===== config.mk =====
export PLATFORM = asap7
export DESIGN_NAME = cache_refill_ctrl
export DESIGN_NICKNAME = d
export VERILOG_FILES = /design/src/rtl/cache_refill_ctrl.sv
export SDC_FILE = /design/constraint.sdc
export NUM_CORES = 1
export LEC_CHECK = 0
export BUFFER_PORTS_ARGS = -buffer_cell BUFx2_ASAP7_75t_R
export CORE_MARGIN = 1
export CORE_UTILIZATION = 45
export CORNER = TC
export DETAILED_ROUTE_END_ITERATION = 8
export PLACE_DENSITY = 0.79
export SETUP_SLACK_MARGIN = 20.0
export SLEW_MARGIN = 10
export SYNTH_ARGS = -nofsm -noshare
export SYNTH_HDL_FRONTEND = slang
export SYNTH_SLANG_ARGS = --single-unit

===== constraint.sdc =====
# times in ps, capacitances in fF
create_clock -name clk -period 650 [get_ports clk]
set_input_delay 65 -clock clk [delete_from_list [all_inputs] [get_ports clk]]
set_output_delay 65 -clock clk [all_outputs]
set_load 5 [all_outputs]

===== src/rtl/cache_refill_ctrl.sv =====
// Blocking read controller for a direct-mapped cache: one-cycle lookup, 4-beat
// block refill from memory on a miss, invalidate-all flush, and hit/miss counters.
module cache_refill_ctrl #(
  parameter int ADDR_W = 15,
  parameter int DATA_W = 32,
  parameter int CNT_W  = 14
) (
  input  logic              clk,
  input  logic              rst,
  input  logic              cpu_req,
  input  logic [ADDR_W-1:0] cpu_addr,
  output logic              cpu_ready,
  output logic              cpu_valid,
  output logic [DATA_W-1:0] cpu_rdata,
  input  logic              flush,
  output logic [11:0]       arr_idx,
  output logic [2:0]        arr_tag,
  input  logic              tag_hit,
  input  logic [DATA_W-1:0] arr_rdata,
  output logic              arr_we,
  output logic [DATA_W-1:0] arr_wdata,
  output logic              arr_inv,
  output logic              mem_req,
  output logic [ADDR_W-1:0] mem_addr,
  input  logic              mem_gnt,
  input  logic              mem_rvalid,
  input  logic [DATA_W-1:0] mem_rdata,
  output logic [CNT_W-1:0]  hit_cnt,
  output logic [CNT_W-1:0]  miss_cnt
);

  localparam int IDX_W = 12;
  localparam logic [CNT_W-1:0] CNT_MAX = {CNT_W{1'b1}};

  typedef enum logic [2:0] {
    S_IDLE,
    S_LOOKUP,
    S_REQ,
    S_FILL,
    S_RESP,
    S_FLUSH
  } state_t;

  state_t            state_q, state_d;
  logic [1:0]        beat_q, beat_d;
  logic              flush_pend_q, flush_pend_d;
  logic [ADDR_W-1:0] addr_q, addr_d;
  logic [DATA_W-1:0] rdata_q, rdata_d;
  logic [CNT_W-1:0]  hit_cnt_q, hit_cnt_d;
  logic [CNT_W-1:0]  miss_cnt_q, miss_cnt_d;
  logic              hit_inc, miss_inc;

  always_ff @(posedge clk or negedge rst) begin
    if (!rst) begin
      state_q      <= S_IDLE;
      beat_q       <= 2'd0;
      flush_pend_q <= 1'b0;
      addr_q       <= '0;
      rdata_q      <= '0;
      hit_cnt_q    <= '0;
      miss_cnt_q   <= '0;
    end else begin
      state_q      <= state_d;
      beat_q       <= beat_d;
      flush_pend_q <= flush_pend_d;
      addr_q       <= addr_d;
      rdata_q      <= rdata_d;
      hit_cnt_q    <= hit_cnt_d;
      miss_cnt_q   <= miss_cnt_d;
    end
  end

  always_comb begin
    state_d   = state_q;
    beat_d    = beat_q;
    addr_d    = addr_q;
    rdata_d   = rdata_q;
    hit_inc   = 1'b0;
    miss_inc  = 1'b0;
    cpu_valid = 1'b0;
    arr_we    = 1'b0;
    arr_inv   = 1'b0;
    mem_req   = 1'b0;
    arr_wdata = '0;
    arr_idx   = addr_q[IDX_W-1:0];
    arr_tag   = addr_q[ADDR_W-1:IDX_W];

    unique case (state_q)
      S_IDLE: begin
        // A flush (new or pending) takes the cycle; a coincident request is dropped.
        if (flush || flush_pend_q) begin
          state_d = S_FLUSH;
        end else if (cpu_req) begin
          addr_d  = cpu_addr;
          state_d = S_LOOKUP;
        end
      end
      S_LOOKUP: begin
        if (tag_hit) begin
          rdata_d = arr_rdata;
          hit_inc = 1'b1;
          state_d = S_RESP;
        end else begin
          miss_inc = 1'b1;
          state_d  = S_REQ;
        end
      end
      S_REQ: begin
        mem_req = 1'b1;
        if (mem_gnt) begin
          beat_d  = 2'd0;
          state_d = S_FILL;
        end
      end
      S_FILL: begin
        arr_idx = {addr_q[IDX_W-1:2], beat_q};
        if (mem_rvalid) begin
          arr_we    = 1'b1;
          arr_wdata = mem_rdata;
          beat_d    = beat_q + 2'd1;
          if (beat_q == addr_q[1:0]) begin
            rdata_d = mem_rdata;
          end
          if (beat_q == 2'd3) begin
            state_d = S_RESP;
          end
        end
      end
      S_RESP: begin
        cpu_valid = 1'b1;
        state_d   = S_IDLE;
      end
      S_FLUSH: begin
        arr_inv = 1'b1;
        state_d = S_IDLE;
      end
      default: begin
        state_d = S_IDLE;
      end
    endcase
  end

  // Flushes that arrive mid-transaction are remembered and replayed from IDLE.
  always_comb begin
    flush_pend_d = flush_pend_q;
    if (state_q == S_IDLE && state_d == S_FLUSH) begin
      flush_pend_d = 1'b0;
    end else if (flush && state_q != S_IDLE) begin
      flush_pend_d = 1'b1;
    end
  end

  always_comb begin
    hit_cnt_d  = hit_cnt_q;
    miss_cnt_d = miss_cnt_q;
    if (hit_inc && hit_cnt_q != CNT_MAX) begin
      hit_cnt_d = hit_cnt_q + 1'b1;
    end
    if (miss_inc && miss_cnt_q != CNT_MAX) begin
      miss_cnt_d = miss_cnt_q + 1'b1;
    end
  end

  // rst is folded in so cpu_ready reads 0 for the whole time reset is held.
  assign cpu_ready = rst && (state_q == S_IDLE) && !flush_pend_q && !flush;
  assign cpu_rdata = rdata_q;
  assign mem_addr  = {addr_q[ADDR_W-1:2], 2'b00};
  assign hit_cnt   = hit_cnt_q;
  assign miss_cnt  = miss_cnt_q;

endmodule


===== asap7_excerpts/config.mk =====
# Some lines of asap7/config.mk
# A value set with ?= is a default, which the design's own settings replace.
export DONT_USE_CELLS          = *x1p*_ASAP7* *xp*_ASAP7*
export DONT_USE_CELLS          += SDF* ICG*
export IO_PLACER_H             ?= M4
export IO_PLACER_V             ?= M5
export PLACE_DENSITY ?= 0.60
export MIN_ROUTING_LAYER       ?= M2
export MIN_CLK_ROUTING_LAYER   ?= M4
export MAX_ROUTING_LAYER       ?= M7

===== asap7_excerpts/tech.lef =====
# Some lines of asap7/lef/asap7_tech_1x_201209.lef
LAYER M1
  TYPE ROUTING ;
  DIRECTION VERTICAL ;
  PITCH 0.036 ;
  WIDTH 0.018 ;
END M1
LAYER M2
  TYPE ROUTING ;
  DIRECTION HORIZONTAL ;
  WIDTH 0.018 ;
  PITCH 0.045 0.036 ;
END M2
LAYER M3
  TYPE ROUTING ;
  DIRECTION VERTICAL ;
  PITCH 0.036 ;
  WIDTH 0.018 ;
END M3
LAYER M4
  TYPE ROUTING ;
  DIRECTION HORIZONTAL ;
  PITCH 0.048 ;
  WIDTH 0.024 ;
END M4
LAYER M5
  TYPE ROUTING ;
  DIRECTION VERTICAL ;
  PITCH 0.048 ;
  WIDTH 0.024 ;
END M5
LAYER M6
  TYPE ROUTING ;
  DIRECTION HORIZONTAL ;
  PITCH 0.064 ;
  WIDTH 0.032 ;
END M6
LAYER M7
  TYPE ROUTING ;
  DIRECTION VERTICAL ;
  PITCH 0.064 ;
  WIDTH 0.032 ;
  TYPE ROUTING ;
  DIRECTION VERTICAL ;
END M7
# Some lines of asap7/lef/asap7sc7p5t_28_R_1x_220121a.lef
SITE asap7sc7p5t
  CLASS CORE ;
  SIZE 0.054 BY 0.270 ;
END asap7sc7p5t

===== asap7_excerpts/setRC.tcl =====
# Some lines of asap7/setRC.tcl
# kohm/um and fF/um, for estimates until the routed wires are extracted.
set_layer_rc -layer M2 -resistance 4.62311E-02 -capacitance 1.84542E-01
set_layer_rc -layer M3 -resistance 3.63251E-02 -capacitance 1.53955E-01
set_layer_rc -layer M4 -resistance 2.03083E-02 -capacitance 1.89434E-01
set_layer_rc -layer M5 -resistance 1.93005E-02 -capacitance 1.71593E-01
set_layer_rc -layer M6 -resistance 1.18619E-02 -capacitance 1.76146E-01
set_layer_rc -layer M7 -resistance 1.25311E-02 -capacitance 1.47030E-01
set_wire_rc -signal -resistance 3.23151E-02 -capacitance 1.73323E-01
set_wire_rc -clock -resistance 5.13971E-02 -capacitance 1.44549E-01

===== asap7_excerpts/cells.lib =====
/* An excerpt, not the whole library; the values are those that the flow read. Cells: for some kinds
   of gate, the type with the most total area after synthesis. Some cells of the worst setup path
   after synthesis are included. Some of that path's arcs have their delay table, with only the
   index points near the path's slews and loads. All files have the units and conditions of the
   first. Everything else is left out. */
/* asap7/lib/NLDM/asap7sc7p5t_AO_RVT_TT_nldm_211120.lib.gz */
library (asap7sc7p5t_AO_RVT_TT_nldm_211120) {
  delay_model : table_lookup;
  capacitive_load_unit (1,ff);
  leakage_power_unit : "1pW";
  time_unit : "1ps";
  voltage_unit : "1V";
  nom_temperature : 25;
  nom_voltage : 0.7;
  operating_conditions (PVT_0P7V_25C) {
    process : 1;
    temperature : 25;
    voltage : 0.7;
  }
  cell (AO21x1_ASAP7_75t_R) {
    area : 0.08748;
    leakage_power () {
      value : 121.333;
    }
    pin (Y) {
      direction : output;
      function : "(A1 * A2) + (B)";
      max_capacitance : 46.08;
    }
    pin (A1) {
      direction : input;
      capacitance : 0.556025;
    }
    pin (A2) {
      direction : input;
      capacitance : 0.57002;
    }
    pin (B) {
      direction : input;
      capacitance : 0.570737;
    }
  }
}
/* asap7/lib/NLDM/asap7sc7p5t_INVBUF_RVT_TT_nldm_220122.lib.gz */
library (asap7sc7p5t_INVBUF_RVT_TT_nldm_211120) {
  lu_table_template (delay_template_7x7_x1) {
    variable_1 : input_net_transition;
    variable_2 : total_output_net_capacitance;
  }
  cell (BUFx2_ASAP7_75t_R) {
    area : 0.0729;
    leakage_power () {
      value : 136.426;
    }
    pin (Y) {
      direction : output;
      function : "A";
      max_capacitance : 92.16;
      timing () {
        related_pin : "A";
        timing_sense : positive_unate;
        timing_type : combinational;
        cell_rise (delay_template_7x7_x1) {
          index_1 ("10, 20, 40");
          index_2 ("2.88, 5.76");
          values ( \
            "22.2233, 28.3809", \
            "25.515, 31.5351", \
            "31.04, 37.1229" \
          );
        }
        cell_fall (delay_template_7x7_x1) {
          index_1 ("10, 20, 40");
          index_2 ("1.44, 2.88, 5.76, 11.52");
          values ( \
            "20.1543, 23.2247, 28.4881, 38.1668", \
            "23.8343, 26.8191, 32.0155, 41.7962", \
            "30.2713, 33.4216, 38.7057, 48.4234" \
          );
        }
      }
    }
    pin (A) {
      direction : input;
      capacitance : 0.534279;
    }
  }
  cell (INVx1_ASAP7_75t_R) {
    area : 0.04374;
    leakage_power () {
      value : 51.1588;
    }
    pin (Y) {
      direction : output;
      function : "!A";
      max_capacitance : 46.08;
      timing () {
        related_pin : "A";
        timing_sense : negative_unate;
        timing_type : combinational;
        cell_rise (delay_template_7x7_x1) {
          index_1 ("10, 20, 40");
          index_2 ("1.44, 2.88");
          values ( \
            "11.6159, 17.3129", \
            "15.2686, 21.1646", \
            "20.6986, 28.2361" \
          );
        }
      }
    }
    pin (A) {
      direction : input;
      capacitance : 0.619928;
    }
  }
}
/* asap7/lib/NLDM/asap7sc7p5t_SEQ_RVT_TT_nldm_220123.lib */
library (asap7sc7p5t_SEQ_RVT_TT_nldm_220123) {
  lu_table_template (delay_template_7x7) {
    variable_1 : input_net_transition;
    variable_2 : total_output_net_capacitance;
  }
  cell (DFFASRHQNx1_ASAP7_75t_R) {
    area : 0.37908;
    leakage_power () {
      value : 288.555;
    }
    pin (QN) {
      direction : output;
      function : "IQN";
      max_capacitance : 46.08;
      timing () {
        related_pin : "CLK";
        timing_sense : non_unate;
        timing_type : rising_edge;
        cell_fall (delay_template_7x7) {
          index_1 ("5, 10");
          index_2 ("0.72, 1.44");
          values ( \
            "52.3163, 58.133", \
            "54.0278, 59.8579" \
          );
        }
      }
    }
    pin (CLK) {
      direction : input;
      capacitance : 0.462899;
    }
    pin (D) {
      direction : input;
      capacitance : 0.561679;
    }
    pin (RESETN) {
      direction : input;
      capacitance : 0.73979;
    }
    pin (SETN) {
      direction : input;
      capacitance : 1.07945;
    }
    ff (IQN,IQNN) {
      clear : "!SETN";
      clocked_on : "CLK";
      next_state : "!D";
      preset : "!RESETN";
    }
  }
}
/* asap7/lib/NLDM/asap7sc7p5t_SIMPLE_RVT_TT_nldm_211120.lib.gz */
library (asap7sc7p5t_SIMPLE_RVT_TT_nldm_211120) {
  lu_table_template (delay_template_7x7_x1) {
    variable_1 : input_net_transition;
    variable_2 : total_output_net_capacitance;
  }
  cell (AND3x1_ASAP7_75t_R) {
    area : 0.08748;
    pin (Y) {
      direction : output;
      function : "(A * B * C)";
      max_capacitance : 46.08;
      timing () {
        related_pin : "A";
        timing_sense : positive_unate;
        timing_type : combinational;
        cell_rise (delay_template_7x7_x1) {
          index_1 ("20, 40");
          index_2 ("0.72, 1.44, 2.88");
          values ( \
            "26.0651, 29.7847, 36.242", \
            "30.938, 34.7693, 41.3084" \
          );
        }
      }
      timing () {
        related_pin : "C";
        timing_sense : positive_unate;
        timing_type : combinational;
        cell_rise (delay_template_7x7_x1) {
          index_1 ("20, 40");
          index_2 ("2.88, 5.76, 11.52");
          values ( \
            "36.2138, 48.0218, 70.8849", \
            "39.3041, 51.1692, 74.0579" \
          );
        }
      }
    }
    pin (A) {
      direction : input;
      capacitance : 0.589755;
    }
    pin (B) {
      direction : input;
      capacitance : 0.553015;
    }
    pin (C) {
      direction : input;
      capacitance : 0.55229;
    }
  }
}

# Cells and area after synthesis, for the excerpt's cell types
synth_cell_usage:
  columns: ["lib_cell", "count", "total_area_um2"]
  rows:
  - ["DFFASRHQNx1", 81, 30.705]
  - ["AO21x1", 52, 4.549]
  - ["BUFx2", 55, 4.010]
  - ["INVx1", 88, 3.849]
  - ["AND3x1", 41, 3.587]
  - ["types not in the excerpt (23)", 210, 21.039]
  - ["all cells", 527, 67.739]

# Worst setup path after synthesis, arc by arc
# No wires, ideal clock.
synth_path_start:
  path_kind: "register -> output"
  launch_clk_at_ps: 0.0
synth_arcs:
  columns: ["lib_cell", "pins", "edge_in_out", "in_slew_ps", "load_fF", "arc_delay_ps", "out_arrival_ps"]
  rows:
  - ["DFFASRHQNx1", "CLK -> QN", "rise -> fall", 0.0, 0.53, 49.1, 49.1]
  - ["BUFx2", "A -> Y", "fall -> fall", 19.5, 5.27, 31.0, 80.1]
  - ["INVx1", "A -> Y", "fall -> rise", 22.2, 2.37, 19.8, 99.8]
  - ["AND3x1", "A -> Y", "rise -> rise", 25.6, 2.03, 33.8, 133.6]
  - ["BUFx2", "A -> Y", "rise -> rise", 24.4, 5.38, 32.0, 165.6]
  - ["BUFx2", "A -> Y", "rise -> rise", 27.5, 5.56, 33.2, 198.8]
  - ["AND3x1", "C -> Y", "rise -> rise", 28.3, 5.00, 46.2, 245.0]
synth_path_end:
  arrival_time_ps: 245.0
  t_required_ps: 585.0
  slack_ps: 340.0

==> flow_metrics.tcl <==
set metrics [dict create \
    hpwl_mm 1.22 \
    final_nets 864 \
    crit_required_ps 585 \
    synth_cells 527 \
    wl_m4_um 170 \
    avgSynthCellArea_um2 0.129 \
    firstDrtPassIters 4 \
    fin_tns_setup_ps 0 \
    rows 45 \
    synth_area_um2 67.7 \
    insertedDiodeCount 0 \
    hold_path_class "primary input to register" \
    stdcell_area_um2 87.7 \
    grt_first_pass_wirelength_mm 2.53 \
    critPathMaxFanout 66 \
    grt.busiest_layer "M2" \
    use_m4 0.0312 \
    max_slew_margin 0.374 \
    r2r_slack_ps 293 \
    synth_warnings 1 \
    drt_iter0_drc 208 \
    m2_length_um 612 \
    layout_min_cycle_time_ps 456 \
    worst_setup_path_end_kind "output port" \
    grt_pass1_vias 5106 \
    drcViolationCount 0 \
    fin_skew_ps 3.73 \
    cts_resized 0 \
    die_h_um 14.3 \
    initial_core_util 0.457 \
    m2_usage 0.224 \
    synthDistinctLibCells 28 \
    core_um2 148 \
    cts_sinks 81 \
    yosysTopAreaCell "DFFASRHQNx1" \
    grt.total_usage 0.0953 \
    cts_buffers 9 \
    path_class "register to output port" \
    layout-drive-gt1-share 0.418 \
    die_area_um2 204 \
    setup-violations-final 0 \
    powerDensity_nw_per_um2 10400 \
    slew_violations 0 \
    num_vias 5437 \
    m3_length_um 717 \
    placed_cell_area_um2 85.6 \
    die_width_um 14.3 \
    post-cts-setup-buffers 0 \
    worst_pin_slew_ps 200 \
    peakVddDrop_mv 2.00 \
    area_growth_pct 29.5 \
    synthTopCellsByArea "DFFASRHQNx1, AO21x1, BUFx2, INVx1, OA21x2" \
    ioPinCount 213 \
    synth_seq_cells 81 \
    cts_root_buf "BUFx4" \
    port_buffers 210 \
    grtUsagem3 0.174 \
    cts.clk_slew.worst_paths_ps 24 \
    cts_htree_levels 3 \
    synth_top_area_share 0.453 \
    wl_mm 1.59 \
    status "finished, final reports clean" \
    grt_max_degree 67 \
    insertion_delay_ps 63 \
    rsz0062_at_grt "no" \
    fin_crit_sh 0.702 \
    ant_nets 0 \
    clock.fmax_mhz 2190 \
    finalHoldViolCount 0 \
    grt_overflow 0 \
    wire_per_inst_um 1.82 \
    leakagePower_uw 0.0620 \
    drv_cap 0 \
    cts_hold_buffers 0 \
    tritoncts "done" \
    place_congestion 0.582 \
    cts_max_path_buffers 2 \
    seq_area_frac_synth 0.453 \
    viasPerCell 6.23 \
    crit_path_start_kind "register" \
    crit_arrival_ps 391 \
]
-- worst max-delay path: stages (launching register included) --
cell	delay [ps]
DFFASRHQNx1	90
INVx1	34
AND3x1	35
BUFx3	56
AND3x1	41
BUFx2	29
-- logic make-up after synthesis --
logic type | Yosys count | synth area share
flops | 81 | 0.453
other cells | 2 | 0.00129
simple gates | 183 | 0.243
compound gates | 102 | 0.147
xor+xnor | 16 | 0.0387
buf+inv | 143 | 0.116
-- sequential cells by signal (all words and copies together), names as in the netlist --
name,cells
state_q,3
hit_cnt,14
beat_q,2
cpu_rdata,32
addr_q,15
miss_cnt,14
flush_pend_q,1
-- routing by layer --
layer	share of wire	vias to the layer above
M6	0	0
M4	0.11	110
M1	-	2063
M5	0.057	0
M7	0	-
M2	0.38	2836
M3	0.45	428
-- cell usage in the layout, fill, tap and decap left out, drive strengths merged, types with 3 or more instances in the layout --
master / n
TIEHI: 81
AND2: 41
NOR2: 22
AO22: 3
DFFASRHQN: 81
OAI21: 5
AO21: 52
XNOR2: 16
NAND2: 40
OR5: 4
BUF: 230
AND3: 41
OR4: 10
INV: 88
OA21: 37
OR3: 19
-- worst paths after layout --
kind / start / endpoint / depth (start not counted)
max in group asynchronous: rst / cpu_rdata[6] / 2
worst max register to register: state_q[0] / cpu_rdata[0] / 5
worst min-delay path: cpu_addr[4] / addr_q[4] / 2
min in group asynchronous: rst / cpu_rdata[12] / 1
worst max-delay path: state_q[0] / arr_wdata[7] / 5
worst min register to register: miss_cnt[13] / miss_cnt[13] / 1
-- report_power, final --
group	switching, uW	internal, uW	leakage [uW]	total [uW]
sequential	59.7	236	0.0146	296
combinational	292	212	0.0446	504
clock	48.5	61.9	0.00281	110
-- per-stage QoR --
step | hold WS (ps) | cells | power, uW | worst slack [ps] | utilization
final | 19.1 | 873 | 910 | 194 | 0.592
after global placement | 59.2 | 857 | 796 | 273 | 0.577
after global routing | 12.7 | 873 | 942 | 180 | 0.592
after CTS | 16.6 | 873 | 914 | 209 | 0.592
after detailed placement | 60.5 | 857 | 804 | 266 | 0.577
after floorplan | 43.8 | 608 | 706 | 340 | -
-- layout make-up --
type	count	area [um^2]
tie cells	83	3.63
multi-input cells	301	29.1
clock buffers	16	2.17
well taps	90	2.62
fillers	791	60.5
inverters	88	3.85
flip-flops and latches	81	30.7
repair buffers	214	15.7
-- synthesized netlist by cell type --
| library cell | n |
|---|---|
| AND2x2 | 41 |
| AND3x1 | 41 |
| AND4x1 | 2 |
| AND5x1 | 2 |
| AO21x1 | 52 |
| AO221x1 | 1 |
| AO22x1 | 3 |
| AOI21x1 | 2 |
| AOI22x1 | 1 |
| BUFx2 | 55 |
| DFFASRHQNx1 | 81 |
| INVx1 | 88 |
| NAND2x1 | 40 |
| NOR2x1 | 22 |
| NOR3x1 | 1 |
| OA21x2 | 37 |
| OA22x2 | 1 |
| OAI21x1 | 5 |
| OR2x2 | 1 |
| OR3x1 | 18 |
| OR3x2 | 1 |
| OR4x1 | 7 |
| OR4x2 | 3 |
| OR5x1 | 4 |
| TIEHIx1 | 1 |
| TIELOx1 | 1 |
| XNOR2x1 | 4 |
| XNOR2x2 | 12 |
(Power assumes the default switching activity.)
